$ cat src/rtl/seg8_arb_pkg.sv
`default_nettype none
// ============================================================================
// Module   : seg8_arb_pkg
// Purpose  : Shared types, constants and round-robin helper for the display
//            arbiter and its leading-zero blanking generator.
// Revision : 1.0 - initial release
// ============================================================================
package seg8_arb_pkg;

    localparam int DIGITS  = 8;
    localparam int MAX_REQ = 8;
    localparam logic [DIGITS-1:0] BLANK_ALL = 8'hFF;

    typedef enum logic [1:0] {
        IDLE = 2'd0,
        SHOW = 2'd1,
        GAP  = 2'd2
    } arb_state_t;

    // First requester after ptr (wrapping modulo n); ptr itself is tried last.
    function automatic logic [2:0] rr_pick(input logic [MAX_REQ-1:0] req,
                                           input logic [2:0] ptr,
                                           input int n);
        logic [2:0] win;
        logic       found;
        int         idx;
        win   = ptr;
        found = 1'b0;
        for (int i = 1; i <= MAX_REQ; i++) begin
            idx = (int'(ptr) + i) % n;
            if (!found && (i <= n) && req[idx[2:0]]) begin
                win   = idx[2:0];
                found = 1'b1;
            end
        end
        return win;
    endfunction

endpackage
`default_nettype wire

$ cat src/rtl/seg8_lzb_gen.sv
`default_nettype none
// ============================================================================
// Module   : seg8_lzb_gen
// Purpose  : Leading-zero blanking mask for an 8-digit hex display.
// Revision : 1.0 - initial release
// ============================================================================
module seg8_lzb_gen
    import seg8_arb_pkg::*;
(
    input  logic [4*DIGITS-1:0] HEX,
    input  logic [DIGITS-1:0]   DP,
    input  logic                EN,
    output logic [DIGITS-1:0]   BLANK
);

    logic w_run;

    // Digit 0 always stays lit so a zero value still shows "0".
    always_comb begin
        BLANK = '0;
        w_run = EN;
        for (int i = DIGITS - 1; i >= 1; i--) begin
            w_run    = w_run && (HEX[4*i +: 4] == 4'h0) && !DP[i];
            BLANK[i] = w_run;
        end
    end

endmodule
`default_nettype wire

$ cat src/rtl/seg8_display_arbiter.sv
`default_nettype none
// ============================================================================
// Module   : seg8_display_arbiter
// Purpose  : Round-robin owner arbitration of a shared 8-digit 7-segment
//            display with minimum dwell, blank gap on handover and scan CE.
// Revision : 1.0 - initial release
// ============================================================================
module seg8_display_arbiter
    import seg8_arb_pkg::*;
#(
    parameter int N_REQ       = 4,
    parameter int SCAN_DIV    = 1000,
    parameter int DWELL_TICKS = 256
) (
    input  logic                CLK,
    input  logic                RST_N,
    input  logic [N_REQ-1:0]    REQ,
    input  logic [32*N_REQ-1:0] HEX_IN,
    input  logic [8*N_REQ-1:0]  DP_IN,
    input  logic [N_REQ-1:0]    LZB_EN,
    output logic [N_REQ-1:0]    GNT,
    output logic [2:0]          OWNER,
    output logic [31:0]         HEX_OUT,
    output logic [7:0]          DP_OUT,
    output logic [7:0]          BLANK_OUT,
    output logic                CE_SCAN
);

    localparam int PW = $clog2(SCAN_DIV);
    localparam int DW = $clog2(DWELL_TICKS + 1);
    localparam logic [PW-1:0] PRESC_MAX = PW'(SCAN_DIV - 1);
    localparam logic [DW-1:0] DWELL_MAX = DW'(DWELL_TICKS);

    arb_state_t       r_state;
    arb_state_t       w_next;
    logic [PW-1:0]    r_presc;
    logic [DW-1:0]    r_dwell;
    logic [2:0]       r_owner;
    logic [2:0]       r_ptr;
    logic [N_REQ-1:0] r_gnt;
    logic [31:0]      r_hex;
    logic [7:0]       r_dp;
    logic [7:0]       r_blank;

    logic             w_ce;
    logic             w_grant;
    logic [2:0]       w_win;
    logic [MAX_REQ-1:0] w_req8;
    logic [N_REQ-1:0] w_owner_oh;
    logic             w_other;
    logic [31:0]      w_own_hex;
    logic [7:0]       w_own_dp;
    logic             w_own_lzb;
    logic             w_own_req;
    logic [7:0]       w_lzb;
    logic             w_hold_show;

    assign w_ce        = (r_presc == PRESC_MAX);
    assign w_owner_oh  = N_REQ'(1) << r_owner;
    assign w_other     = |(REQ & ~w_owner_oh);
    assign w_hold_show = (r_state == SHOW) && (w_next == SHOW);

    always_comb begin
        w_req8             = '0;
        w_req8[N_REQ-1:0]  = REQ;
    end

    assign w_win = rr_pick(w_req8, r_ptr, N_REQ);

    always_comb begin
        w_own_hex = '0;
        w_own_dp  = '0;
        w_own_lzb = 1'b0;
        w_own_req = 1'b0;
        for (int k = 0; k < N_REQ; k++) begin
            if (r_owner == 3'(k)) begin
                w_own_hex = HEX_IN[32*k +: 32];
                w_own_dp  = DP_IN[8*k +: 8];
                w_own_lzb = LZB_EN[k];
                w_own_req = REQ[k];
            end
        end
    end

    seg8_lzb_gen u_lzb (
        .HEX   (w_own_hex),
        .DP    (w_own_dp),
        .EN    (w_own_lzb),
        .BLANK (w_lzb)
    );

    always_ff @(posedge CLK or negedge RST_N) begin
        if (!RST_N) r_state <= IDLE;
        else        r_state <= w_next;
    end

    always_comb begin
        w_next  = r_state;
        w_grant = 1'b0;
        case (r_state)
            IDLE: begin
                if (|REQ) begin
                    w_next  = SHOW;
                    w_grant = 1'b1;
                end
            end
            SHOW: begin
                if (!w_own_req || ((r_dwell == DWELL_MAX) && w_other))
                    w_next = GAP;
            end
            GAP: begin
                if (w_ce) begin
                    if (|REQ) begin
                        w_next  = SHOW;
                        w_grant = 1'b1;
                    end else begin
                        w_next  = IDLE;
                    end
                end
            end
            default: w_next = IDLE;
        endcase
    end

    always_ff @(posedge CLK or negedge RST_N) begin
        if (!RST_N) begin
            r_presc <= '0;
            r_dwell <= '0;
            r_owner <= '0;
            r_ptr   <= 3'(N_REQ - 1);
            r_gnt   <= '0;
            r_hex   <= '0;
            r_dp    <= '0;
            r_blank <= BLANK_ALL;
        end else begin
            r_presc <= w_ce ? '0 : r_presc + 1'b1;

            if (w_grant) begin
                r_owner <= w_win;
                r_ptr   <= w_win;
                r_dwell <= '0;
                r_gnt   <= N_REQ'(1) << w_win;
            end else if (w_next != SHOW) begin
                r_gnt   <= '0;
            end else if (w_ce && (r_dwell != DWELL_MAX)) begin
                r_dwell <= r_dwell + 1'b1;
            end

            // Data only tracks the owner while it stays on screen; the grant
            // edge and the exit edge both leave the display blanked.
            if (w_hold_show) begin
                r_hex   <= w_own_hex;
                r_dp    <= w_own_dp;
                r_blank <= w_lzb;
            end else begin
                r_blank <= BLANK_ALL;
            end
        end
    end

    assign GNT       = r_gnt;
    assign OWNER     = r_owner;
    assign HEX_OUT   = r_hex;
    assign DP_OUT    = r_dp;
    assign BLANK_OUT = r_blank;
    assign CE_SCAN   = w_ce;

endmodule
`default_nettype wire

$ cat config.mk
export PLATFORM = asap7
export DESIGN_NAME = seg8_display_arbiter
export DESIGN_NICKNAME = d
export VERILOG_FILES = /design/src/rtl/seg8_arb_pkg.sv /design/src/rtl/seg8_lzb_gen.sv /design/src/rtl/seg8_display_arbiter.sv
export SDC_FILE = /design/constraint.sdc
export NUM_CORES = 1
export LEC_CHECK = 0
export BUFFER_PORTS_ARGS = -buffer_cell BUFx2_ASAP7_75t_R
export CAP_MARGIN = 20
export CELL_PAD_IN_SITES_DETAIL_PLACEMENT = 0
export CELL_PAD_IN_SITES_GLOBAL_PLACEMENT = 1
export CORE_AREA = 0.5 0.5 15.1 15.3
export CORNER = TC
export CTS_CLUSTER_DIAMETER = 5
export DETAILED_ROUTE_END_ITERATION = 12
export DIE_AREA = 0 0 15.6 15.8
export GPL_ROUTABILITY_DRIVEN = 1
export GPL_TIMING_DRIVEN = 0
export PLACE_DENSITY = 0.86
export SLEW_MARGIN = 15
export SYNTH_ARGS = -nofsm -noshare
export SYNTH_HDL_FRONTEND = slang
export SYNTH_HIERARCHICAL = 1
export SYNTH_MINIMUM_KEEP_SIZE = 0
export SYNTH_SLANG_ARGS = --single-unit
$ cat constraint.sdc
# times in ps, capacitances in fF
create_clock -name CLK -period 358 [get_ports CLK]
set_clock_uncertainty 5 [all_clocks]
set_input_delay 17.9 -clock CLK [delete_from_list [all_inputs] [get_ports CLK]]
set_output_delay 17.9 -clock CLK [all_outputs]
set_load 2 [all_outputs]
$ cat asap7_excerpts/config.mk
# Excerpt of asap7/config.mk
# A value set with ?= is a default, which the design's own settings replace.
export DONT_USE_CELLS          = *x1p*_ASAP7* *xp*_ASAP7*
export DONT_USE_CELLS          += SDF* ICG*
export PLACE_DENSITY ?= 0.60
export MIN_ROUTING_LAYER       ?= M2
export MIN_CLK_ROUTING_LAYER   ?= M4
export MAX_ROUTING_LAYER       ?= M7
$ cat asap7_excerpts/tech.lef
# Excerpt of asap7/lef/asap7_tech_1x_201209.lef
LAYER M1
  TYPE ROUTING ;
  DIRECTION VERTICAL ;
  PITCH 0.036 ;
  WIDTH 0.018 ;
END M1
LAYER M2
  TYPE ROUTING ;
  DIRECTION HORIZONTAL ;
  WIDTH 0.018 ;
  PITCH 0.045 0.036 ;
END M2
LAYER M3
  TYPE ROUTING ;
  DIRECTION VERTICAL ;
  PITCH 0.036 ;
  WIDTH 0.018 ;
END M3
LAYER M4
  TYPE ROUTING ;
  DIRECTION HORIZONTAL ;
  PITCH 0.048 ;
  WIDTH 0.024 ;
END M4
LAYER M5
  TYPE ROUTING ;
  DIRECTION VERTICAL ;
  PITCH 0.048 ;
  WIDTH 0.024 ;
END M5
LAYER M6
  TYPE ROUTING ;
  DIRECTION HORIZONTAL ;
  PITCH 0.064 ;
  WIDTH 0.032 ;
END M6
LAYER M7
  TYPE ROUTING ;
  DIRECTION VERTICAL ;
  PITCH 0.064 ;
  WIDTH 0.032 ;
  TYPE ROUTING ;
  DIRECTION VERTICAL ;
END M7
# Excerpt of asap7/lef/asap7sc7p5t_28_R_1x_220121a.lef
SITE asap7sc7p5t
  CLASS CORE ;
  SIZE 0.054 BY 0.270 ;
END asap7sc7p5t
$ cat asap7_excerpts/setRC.tcl
# Excerpt of asap7/setRC.tcl
# kohm/um and fF/um, for estimates until the routed wires are extracted.
set_layer_rc -layer M2 -resistance 4.62311E-02 -capacitance 1.84542E-01
set_layer_rc -layer M3 -resistance 3.63251E-02 -capacitance 1.53955E-01
set_layer_rc -layer M4 -resistance 2.03083E-02 -capacitance 1.89434E-01
set_layer_rc -layer M5 -resistance 1.93005E-02 -capacitance 1.71593E-01
set_layer_rc -layer M6 -resistance 1.18619E-02 -capacitance 1.76146E-01
set_layer_rc -layer M7 -resistance 1.25311E-02 -capacitance 1.47030E-01
set_wire_rc -signal -resistance 3.23151E-02 -capacitance 1.73323E-01
set_wire_rc -clock -resistance 5.13971E-02 -capacitance 1.44549E-01
$ cat asap7_excerpts/cells.lib
/* Excerpt of the cell library that the flow read, with its values unchanged. It holds, for a
   selection of cell families, the type with the most instances after synthesis of the first run. It
   also covers part of the worst setup path after synthesis of the first run. Delay tables are given
   for some arcs of that path. The other tables are samples, cut to their first index points. All
   files have the units and conditions of the first. Everything else is left out. */
/* asap7/lib/NLDM/asap7sc7p5t_AO_RVT_TT_nldm_211120.lib.gz */
library (asap7sc7p5t_AO_RVT_TT_nldm_211120) {
  delay_model : table_lookup;
  capacitive_load_unit (1,ff);
  leakage_power_unit : "1pW";
  time_unit : "1ps";
  voltage_unit : "1V";
  input_threshold_pct_fall : 50;
  input_threshold_pct_rise : 50;
  nom_temperature : 25;
  nom_voltage : 0.7;
  output_threshold_pct_fall : 50;
  output_threshold_pct_rise : 50;
  slew_lower_threshold_pct_fall : 10;
  slew_lower_threshold_pct_rise : 10;
  slew_upper_threshold_pct_fall : 90;
  slew_upper_threshold_pct_rise : 90;
  operating_conditions (PVT_0P7V_25C) {
    process : 1;
    temperature : 25;
    voltage : 0.7;
  }
  cell (AO221x1_ASAP7_75t_R) {
    area : 0.1458;
    leakage_power () {
      value : 116.07;
    }
    pin (Y) {
      direction : output;
      function : "(A1 * A2) + (B1 * B2) + (C)";
    }
    pin (A1) {
      direction : input;
      capacitance : 0.47191;
    }
    pin (A2) {
      direction : input;
      capacitance : 0.437606;
    }
    pin (B1) {
      direction : input;
      capacitance : 0.517836;
    }
    pin (B2) {
      direction : input;
      capacitance : 0.484954;
    }
    pin (C) {
      direction : input;
      capacitance : 0.481658;
    }
  }
}
/* asap7/lib/NLDM/asap7sc7p5t_INVBUF_RVT_TT_nldm_220122.lib.gz */
library (asap7sc7p5t_INVBUF_RVT_TT_nldm_211120) {
  lu_table_template (delay_template_7x7_x1) {
    variable_1 : input_net_transition;
    variable_2 : total_output_net_capacitance;
  }
  cell (BUFx2_ASAP7_75t_R) {
    area : 0.0729;
    leakage_power () {
      value : 136.426;
    }
    pin (Y) {
      direction : output;
      function : "A";
      timing () {
        related_pin : "A";
        timing_sense : positive_unate;
        timing_type : combinational;
        cell_rise (delay_template_7x7_x1) {
          index_1 ("5, 10, 20, 40, 80, 160, 320");
          index_2 ("1.44, 2.88, 5.76, 11.52, 23.04, 46.08, 92.16");
          values ( \
            "17.1391, 20.4947, 26.5415, 38.1179, 60.9729, 106.576, 197.685", \
            "18.9382, 22.2233, 28.3809, 39.8884, 62.7182, 108.327, 199.436", \
            "22.2077, 25.515, 31.5351, 43.0399, 65.9169, 111.526, 202.637", \
            "27.6291, 31.04, 37.1229, 48.6769, 71.4952, 117.088, 208.215", \
            "34.9755, 38.488, 44.615, 56.2311, 79.1033, 124.755, 215.846", \
            "44.65, 48.4698, 54.6971, 66.3408, 89.2373, 135.164, 226.117", \
            "56.8816, 61.3067, 67.9985, 79.7046, 102.412, 148.057, 239.265" \
          );
        }
      }
    }
    pin (A) {
      direction : input;
      capacitance : 0.534279;
    }
  }
  cell (INVx1_ASAP7_75t_R) {
    area : 0.04374;
    leakage_power () {
      value : 51.1588;
    }
    pin (Y) {
      direction : output;
      function : "!A";
    }
    pin (A) {
      direction : input;
      capacitance : 0.619928;
    }
  }
}
/* asap7/lib/NLDM/asap7sc7p5t_SEQ_RVT_TT_nldm_220123.lib */
library (asap7sc7p5t_SEQ_RVT_TT_nldm_220123) {
  power_lut_template (passive_power_template_7x1) {
    variable_1 : input_transition_time;
  }
  cell (DFFASRHQNx1_ASAP7_75t_R) {
    area : 0.37908;
    leakage_power () {
      value : 288.555;
    }
    pin (QN) {
      direction : output;
      function : "IQN";
    }
    pin (CLK) {
      direction : input;
      capacitance : 0.462899;
      internal_power () {
        when : "(!D * !RESETN * !SETN * !QN)";
        rise_power (passive_power_template_7x1) {
          index_1 ("5, 10");
          values ( \
            "0.267014, 0.264108" \
          );
        }
      }
    }
    pin (D) {
      direction : input;
      capacitance : 0.561679;
    }
    pin (RESETN) {
      direction : input;
      capacitance : 0.73979;
    }
    pin (SETN) {
      direction : input;
      capacitance : 1.07945;
    }
    ff (IQN,IQNN) {
      clear : "!SETN";
      clocked_on : "CLK";
      next_state : "!D";
      preset : "!RESETN";
    }
  }
}
/* asap7/lib/NLDM/asap7sc7p5t_SIMPLE_RVT_TT_nldm_211120.lib.gz */
library (asap7sc7p5t_SIMPLE_RVT_TT_nldm_211120) {
  lu_table_template (delay_template_7x7_x1) {
    variable_1 : input_net_transition;
    variable_2 : total_output_net_capacitance;
  }
  cell (OR3x2_ASAP7_75t_R) {
    area : 0.10206;
    pin (Y) {
      direction : output;
      function : "(A) + (B) + (C)";
      timing () {
        related_pin : "C";
        timing_sense : positive_unate;
        timing_type : combinational;
        cell_fall (delay_template_7x7_x1) {
          index_1 ("5, 10, 20, 40, 80, 160, 320");
          index_2 ("1.44, 2.88, 5.76, 11.52, 23.04, 46.08, 92.16");
          values ( \
            "35.0402, 39.1877, 45.799, 56.8547, 76.6244, 114.465, 189.48", \
            "36.1763, 40.3225, 46.9183, 57.9874, 77.7488, 115.599, 190.615", \
            "38.1917, 42.3487, 48.9779, 60.0371, 79.8043, 117.647, 192.675", \
            "42.0813, 46.2295, 52.843, 63.8436, 83.6166, 121.312, 196.322", \
            "48.1552, 52.4161, 59.243, 70.4861, 90.3417, 128.208, 203.253", \
            "57.3211, 61.8759, 69.0057, 80.5717, 100.905, 138.785, 213.782", \
            "71.7453, 76.6106, 84.2146, 96.2526, 116.785, 155.01, 230.372" \
          );
        }
      }
    }
    pin (A) {
      direction : input;
      capacitance : 0.59146;
    }
    pin (B) {
      direction : input;
      capacitance : 0.551112;
    }
    pin (C) {
      direction : input;
      capacitance : 0.58047;
    }
  }
}
Cells and area after synthesis of the first run, for the excerpt's cell types
{"cell": "DFFASRHQNx1", "count": 78, "area_um2": 29.568}
{"cell": "INVx1", "count": 73, "area_um2": 3.193}
{"cell": "BUFx2", "count": 61, "area_um2": 4.447}
{"cell": "AO221x1", "count": 48, "area_um2": 6.998}
{"cell": "OR3x2", "count": 1, "area_um2": 0.102}
{"cell": "types not in the excerpt (31)", "count": 279, "area_um2": 29.058}
{"cell": "total", "count": 540, "area_um2": 73.367}

Cell delays on the worst setup path before layout of the first run
No wires, ideal clock.
{"block": "synth_launch", "kind": "reg-to-reg", "launch_clk_at_ps": 0.0}
{"cell": "DFFASRHQNx1", "pins": "CLK -> QN", "edges": "rise -> rise", "in_slew_ps": 0.0, "load_fF": 4.36, "cell_delay_ps": 70.5}
{"cell": "INVx3", "pins": "A -> Y", "edges": "rise -> fall", "in_slew_ps": 51.6, "load_fF": 5.13, "cell_delay_ps": 20.6}
{"cell": "AND3x1", "pins": "B -> Y", "edges": "fall -> fall", "in_slew_ps": 23.1, "load_fF": 2.55, "cell_delay_ps": 27.0}
{"cell": "BUFx2", "pins": "A -> Y", "edges": "fall -> fall", "in_slew_ps": 20.6, "load_fF": 3.92, "cell_delay_ps": 28.9}
{"cell": "AO22x1", "pins": "B1 -> Y", "edges": "fall -> fall", "in_slew_ps": 17.8, "load_fF": 0.48, "cell_delay_ps": 27.6}
{"cell": "AO221x1", "pins": "C -> Y", "edges": "fall -> fall", "in_slew_ps": 9.8, "load_fF": 0.53, "cell_delay_ps": 29.6}
{"cell": "BUFx2", "pins": "A -> Y", "edges": "fall -> fall", "in_slew_ps": 11.0, "load_fF": 1.06, "cell_delay_ps": 19.7}
{"cell": "OR5x1", "pins": "E -> Y", "edges": "fall -> fall", "in_slew_ps": 8.5, "load_fF": 1.17, "cell_delay_ps": 49.0}
{"cell": "OR3x1", "pins": "B -> Y", "edges": "fall -> fall", "in_slew_ps": 19.6, "load_fF": 0.58, "cell_delay_ps": 30.2}
{"cell": "OR3x2", "pins": "C -> Y", "edges": "fall -> fall", "in_slew_ps": 11.0, "load_fF": 4.51, "cell_delay_ps": 44.3}
{"cell": "NOR2x1", "pins": "A -> Y", "edges": "fall -> rise", "in_slew_ps": 25.1, "load_fF": 0.53, "cell_delay_ps": 13.4}
{"cell": "BUFx2", "pins": "A -> Y", "edges": "rise -> rise", "in_slew_ps": 11.8, "load_fF": 0.50, "cell_delay_ps": 17.4}
{"cell": "OR2x2", "pins": "A -> Y", "edges": "rise -> rise", "in_slew_ps": 6.8, "load_fF": 0.56, "cell_delay_ps": 17.3}
{"block": "synth_capture", "t_arrival_ps": 395.5, "t_required_ps": 334.4, "setup_slack_ps": -61.1}

==> parameters.txt, run 1 <==
Parameter                              Value

STA
  Fin. Hold Viols    0
  Fin crit period    413 ps
  # setup viols final    7
  Post-layout worst setup margin    -55.4 ps
  Unrepaired setup endpoints after global routing    true
  Part of the cycle the worst path needs    115%
  Transition time at the pin with the least slew margin    111 ps
  Top achievable clock speed    2.42 GHz
  Count of final max-slew check failures    0
  Worst relative slew slack    65.3%
  Summed negative setup slack over all endpoints    -236 ps

Global route
  Largest net degree at the start of global routing    34
  M4 capacity usage during global routing    2.96%
  Overall track demand over capacity in global routing    10.9%
  Congestion Overflow GR    0
  Global-route wire length before repair    3.27 mm
  Vias in the first global route    6308
  M2 track demand over resource    25.8%
  Most Crowded Layer GR    M2
  Routing usage on M3    21.0%

Synth
  Cell type with the highest aggregate area in the netlist    DFFASRHQNx1
  Fraction of post-synthesis cell area in the top cell type by area    40.3%
  Post-synth design cell area    73.4 um^2
  Post-Syn Instances    540
  Share of the yosys chip area belonging to registers    40.3%
  Dominant synthesized flop cell    DFFASRHQNx1
  Fraction of registers with async set or reset after synthesis    100%
  Commonest cells in the synthesized netlist    78 x DFFASRHQNx1, 73 x INVx1, 61 x BUFx2, 48 x AO221x1, 46 x NAND2x1
  Count of state elements after synthesis    78
  YS warnings    33
  Average cell area after synthesis    0.136 um^2
  Top cells by area in the synthesized netlist    DFFASRHQNx1 40%, AO221x1 9.5%, AO22x1 7.3%
  Count of unique library cells instantiated by Yosys    36
  Most repeated cell in the gate-level netlist after synthesis    DFFASRHQNx1

Setup path
  Crit path max fanout    6
  R2r worst-path depth    11
  Register-to-register setup slack    -55 ps
  Cell family with most CP delay    simple AND/OR/NAND/NOR gates
  Critical path's slowest cell    DFFASRHQNx1
  Required time worst endpoint    402 ps
  Launching point of the worst reg2reg path    OWNER[1]$_DFFE_PN0P_
  Critical path origin    OWNER[1]$_DFFE_PN0P_
  Crit path cell chain    INVx3 > AND3x4 > BUFx6f > AO22x2 > AO221x1 > OR5x1 > OR3x1 > OR3x2 > BUFx3 > INVx2 > OR2x2
  Number of buffer and inverter stages on the critical path    4
  Endpoint of the worst register-to-register path    BLANK_OUT[4]$_DFF_PN1_
  Nature of the critical path startpoint    register
  Crit Path Class    register to register
  Data arrival time at the worst-slack endpoint    457 ps
  Crit-path max cell delay    78 ps
  Setup crit end kind    register

Cells and area
  Finished Core Util    48.3%
  Fraction of layout instances using a drive strength above 1    49.9%
  NumNets Final    1055
  Seq. cell area    29.6 um^2
  Growth of design area from synthesis to finish    39.3%
  Diodes inserted    0
  Area taken by multi-input logic gates    34.4 um^2
  Number of filler instances in the final layout    1161

Job
  Number of violations of the max-capacitance limit    0

Clocking
  Number of buffers created by CTS    9
  Htree depth    3
  Number of clock sinks    78
  CTS max path bufs    2
  Buffer type at the clock tree root    BUFx4
  CTS clock-pin slew for the worst setup and hold paths    26 ps
  CTS tree    done
  Source-to-sink clock delay at the later pin of the worst-skew pair    65 ps

Route
  Total via count in the routed design    6719
  Vias per inst    6.73
  Starting DRC count in detailed routing    175
  Pre-antenna DRT Iters    4
  Final routed wirelength across all metal layers    2.26 mm
  Wire length per cell    2.27 um
  Drt drc    0
  Antenna-violating nets left    0

Place
  Port Buffers    225
  Routability Congestion    0.579
  Worst slack at placement    -79.6 ps
  Placed wire-length estimate    1.74 mm

Hold path
  Cells on Worst Hold Path    3
  Hold WC Path Type    primary input to register
  Worst Hold Path EP    HEX_OUT[18]$_DFFE_PN0P_
  Critical hold path startpoint    HEX_IN[50]

Run status
  Failing checks    negative setup slack
  Status    finished, violations left

Pwr
  Worst vdd rail ir drop    5610 uV
  Lkg Pwr    75.7 nW
  Power per standard cell area    17700 nW/um^2

Die
  Total Die Area    246 um^2
  Chip Height    15.8 um
  Number of cell rows    54
  Placeable core area    212 um^2
  Die width    15.6 um
  Starting density of the core    34.6%
  Count of pins on the block boundary    226
-- cells by family after synthesis --
family	count (synthesis)	share of synthesized area, %
xor+xnor	4	0.874
flops	78	40.3
buf+inv	151	13.2
compound gates	161	27.2
other cells	2	0.119
simple gates	144	18.2
-- power breakdown --
group / internal [W] / switching, W
Sequential: 0.000384 / 0.0000667
Combinational: 0.000608 / 0.000559
Clock: 0.0000937 / 0.0000969
Total: 0.00109 / 0.000722
-- worst max-delay path by stage --
stage / end / depth (start not counted)
final: BLANK_OUT[4]$_DFF_PN1_ / 11
after global routing: BLANK_OUT[4]$_DFF_PN1_ / 10
after CTS: BLANK_OUT[4]$_DFF_PN1_ / 10
after detailed placement: BLANK_OUT[1]$_DFF_PN1_ / 12
after global placement: BLANK_OUT[1]$_DFF_PN1_ / 12
after floorplan: BLANK_OUT[1]$_DFF_PN1_ / 12
-- per-stage QoR --
stage	instance area, um^2	total power, W	std cells	hold WS [ps]
after floorplan	77.3	0.00130	617	-13.8
after global placement	96.9	0.00157	950	53.2
after detailed placement	97.6	0.00158	952	24.5
after CTS	102	0.00180	991	0.175
after global routing	102	0.00187	998	0.386
final	102	0.00181	998	3.88
-- what timing repair did --
item | 4_1_cts | 5_1_grt
endpoints found under the hold margin | 53 | 3
setup buffers | 15 | 2
endpoints found under the setup margin | 7 | 34
resized for setup | 6 | 7
hold buffers | 17 | 4
cloned | 1 | 1
pin swaps | 11 | 7
-- layout make-up --
class                      instances  area share, %
tie                               79           3.38
sequential                        78           28.9
buffer                            64           5.85
inverter                          77           3.42
clock inverter                     3          0.257
multi-input combinational        309           33.6
clock buffer                      13           1.67
timing repair buffer             267           19.8
tap                              108           3.08
-- metal layers --
layer  routed length, um  part of all wire [%]
M2                   845                    37
M3                  1020                    45
M4                   252                    11
M5                   144                   6.4
M6                     0                     0
M7                     0                     0
-- state kept, by name, indices dropped and copies added, names as in the netlist --
register / cells
OWNER: 3
DP_OUT: 8
r_ptr: 2
r_presc: 10
r_dwell: 9
HEX_OUT: 32
GNT: 4
r_state: 2
BLANK_OUT: 8
-- worst register-to-register path, stage delays in order, from the launching register on --
cell and delay (ps):
DFFASRHQNx1 78, INVx3 16, AND3x4 34, BUFx6f 23
AO22x2 26, AO221x1 35, OR5x1 56, OR3x1 32
OR3x2 44, BUFx3 26, INVx2 6, OR2x2 16
-- layout by cell type (no fill, tap or decap), drive strengths merged, types with 8 or more instances in the layout --
cell type | synthesis | final
TIEHI | 1 | 78
DFFASRHQN | 78 | 78
OR3 | 17 | 17
NAND2 | 46 | 46
AND2 | 10 | 10
OR2 | 17 | 17
AO221 | 48 | 48
OA21 | 44 | 44
AO21 | 9 | 9
NOR2 | 15 | 15
OR4 | 10 | 10
BUF | 74 | 344
OR5 | 8 | 8
AND3 | 15 | 15
INV | 77 | 80
AO22 | 41 | 41
No activity file was read; power rests on OpenSTA's default activity.
==> run 2: changes to the inputs <==
- PLACE_DENSITY: 0.86 -> 0.76
==> parameters.txt, run 2 (synthesized netlist as in run 1, its figures left out) <==
Parameter                              Value

Hold path
  Hold WC Path Type    primary input to register

Cells and area
  Growth of design area from synthesis to finish    38.7%
  Largest register FFs    32 (unchanged)
  Most common cell after layout, fill and taps aside    BUFx2
  Number of filler instances in the final layout    1199 (+3.3%)
  Most frequent cells in the layout    285 x BUFx2, 78 x DFFASRHQNx1, 78 x TIEHIx1, 73 x INVx1, 48 x AO221x1
  Fraction of layout instances using a drive strength above 1    49.5% (-0.34 points)
  Diodes inserted    0 (unchanged)
  NumNets Final    1049 (-0.57%)

Setup path
  Cell family with most CP delay    simple AND/OR/NAND/NOR gates
  Crit path cell chain    AND3x4 > BUFx6f > AO22x2 > AO221x1 > OR5x1 > OR3x1 > OR3x2 > BUFx3 > INVx2 > OR2x2
  Setup crit end kind    register
  Data arrival time at the worst-slack endpoint    450 ps (-7 ps)
  Number of buffer and inverter stages on the critical path    3 (-1)
  Crit Path Class    register to register
  Nature of the critical path startpoint    register
  Crit path max fanout    6 (unchanged)
  Crit-path max cell delay    80 ps (+2 ps)
  Critical path's slowest cell    DFFASRHQNx1
  Required time worst endpoint    402 ps (about the same)

Route
  Final routed wirelength across all metal layers    2.21 mm (-2.3%)
  Vias per inst    6.70 (-0.50%)
  Drt drc    0 (unchanged)
  Starting DRC count in detailed routing    223 (+27%)
  Antenna-violating nets left    0 (unchanged)
  Wire length per cell    2.23 um (-1.7%)
  Total via count in the routed design    6645 (-1.1%)
  Pre-antenna DRT Iters    4 (unchanged)

Die
  Starting density of the core    34.6% (unchanged)
  Count of pins on the block boundary    226 (unchanged)
  Die width    15.6 um (unchanged)
  Total Die Area    246 um^2 (unchanged)
  Number of cell rows    54 (unchanged)
  Chip Height    15.8 um (unchanged)
  Placeable core area    212 um^2 (unchanged)

Clocking
  Source-to-sink clock delay at the later pin of the worst-skew pair    64 ps (about the same)
  CTS tree    done
  Htree depth    3 (unchanged)
  Number of clock sinks    78 (unchanged)
  CTS clock-pin slew for the worst setup and hold paths    25 ps (about the same)
  Buffer type at the clock tree root    BUFx4
  CTS max path bufs    2 (unchanged)
  Number of buffers created by CTS    9 (unchanged)

Place
  Routability Congestion    0.583 (+0.60%)
  Worst slack at placement    -82.8 ps (-3.20 ps)
  Port Buffers    225 (unchanged)
  Placed wire-length estimate    1.69 mm (-2.9%)

Global route
  Overall track demand over capacity in global routing    10.7% (-0.21 points)
  Vias in the first global route    6133 (-2.8%)
  Largest net degree at the start of global routing    35 (+2.9%)
  Global-route wire length before repair    3.22 mm (-1.4%)
  Congestion Overflow GR    0 (unchanged)

STA
  Fin crit period    407 ps (-6.71 ps)
  Post-layout worst setup margin    -48.7 ps (+6.71 ps)
  Top achievable clock speed    2.46 GHz (+1.6%)
  Worst relative slew slack    76.8% (+12 points)
  Summed negative setup slack over all endpoints    -210 ps (+25.9 ps)
  Transition time at the pin with the least slew margin    74.2 ps (-37.0 ps)
  Part of the cycle the worst path needs    114% (-1.9 points)
  Count of final max-slew check failures    0 (unchanged)
  Unrepaired setup endpoints after global routing    true
  # setup viols final    7 (unchanged)
  Fin. Hold Viols    0 (unchanged)

Run status
  Failing checks    negative setup slack
  Status    finished, violations left

Pwr
  Worst vdd rail ir drop    4600 uV (-18%)
  Power per standard cell area    17600 nW/um^2 (-0.69%)
  Lkg Pwr    75.2 nW (-0.60%)

Job
  Number of violations of the max-capacitance limit    0 (unchanged)
## run 2: final cells by class
cell class	count	area [um^2]	area share (%)
Clock buffer	14	1.72	1.69
Tap cell	108	3.15	3.09
Multi-Input combinational cell	309	34.4	33.8
Buffer	65	6.08	5.97
Tie cell	79	3.46	3.40
Timing Repair Buffer	260	19.8	19.4
Inverter	77	3.47	3.41
Clock inverter	2	0.146	0.143
Sequential cell	78	29.6	29.1
## run 2: worst register-to-register path, stage delays in order (launching register included)
cell and delay (ps):
DFFASRHQNx1 80, AND3x4 48, BUFx6f 23, AO22x2 28, AO221x1 34, OR5x1 55
OR3x1 31, OR3x2 42, BUFx3 24, INVx2 6, OR2x2 16
## run 2: per-layer routing
metal,wire length (um),part of all wire (%),up-vias,track usage (%)
M2,835,38,3541,24.1
M1,-,-,2465,-
M3,1010,46,495,21.0
M4,213,9.6,144,2.88
M6,0,0,0,0
M7,0,0,-,0
M5,146,6.6,0,4.48
## run 2: timing repair
item / in CTS / in global routing
setup buffers: 14 / 1
resized for setup: 12 / 3
hold buffers: 17 / 0
cloned: 1 / 0
pin swaps: 13 / 8
setup endpoints to repair: 7 / 7
endpoints found under the hold margin: 85 / 0
## run 2: final timing paths
check / end / slack, ps / cells after the start / from
worst max-delay path: BLANK_OUT[4]$_DFF_PN1_ / -49 / 10 / OWNER[2]$_DFFE_PN0P_
worst min register to register: GNT[3]$_DFFE_PN0P_ / 51 / 1 / GNT[3]$_DFFE_PN0P_
worst min-delay path: HEX_OUT[24]$_DFFE_PN0P_ / 8 / 4 / HEX_IN[56]
max in group asynchronous: r_ptr[1]$_DFFE_PN1P_ / 293 / 5 / RST_N
worst max register to register: BLANK_OUT[4]$_DFF_PN1_ / -49 / 10 / OWNER[2]$_DFFE_PN0P_
min in group asynchronous: HEX_OUT[1]$_DFFE_PN0P_ / 9 / 5 / RST_N
## run 2: report_power, final
group / internal, W / switching, W / leakage [nW]
Combinational: 0.000608 / 0.000551 / 59.1
Clock: 0.0000896 / 0.0000892 / 2.32
Sequential: 0.000384 / 0.0000654 / 13.7
## run 2: stage by stage
step / area (um^2) / hold slack (ps) / util [%] / std cells / power [W]
final: 102 / 8.15 / 48.1 / 992 / 0.00179
after global routing: 102 / 4.40 / 48.1 / 992 / 0.00185
after CTS: 102 / 5.82 / 48.0 / 991 / 0.00179
after detailed placement: 97.6 / 19.5 / 46.1 / 952 / 0.00157
after global placement: 96.9 / 51.6 / 45.8 / 950 / 0.00157
after floorplan: 77.3 / -13.8 / - / 617 / 0.00130
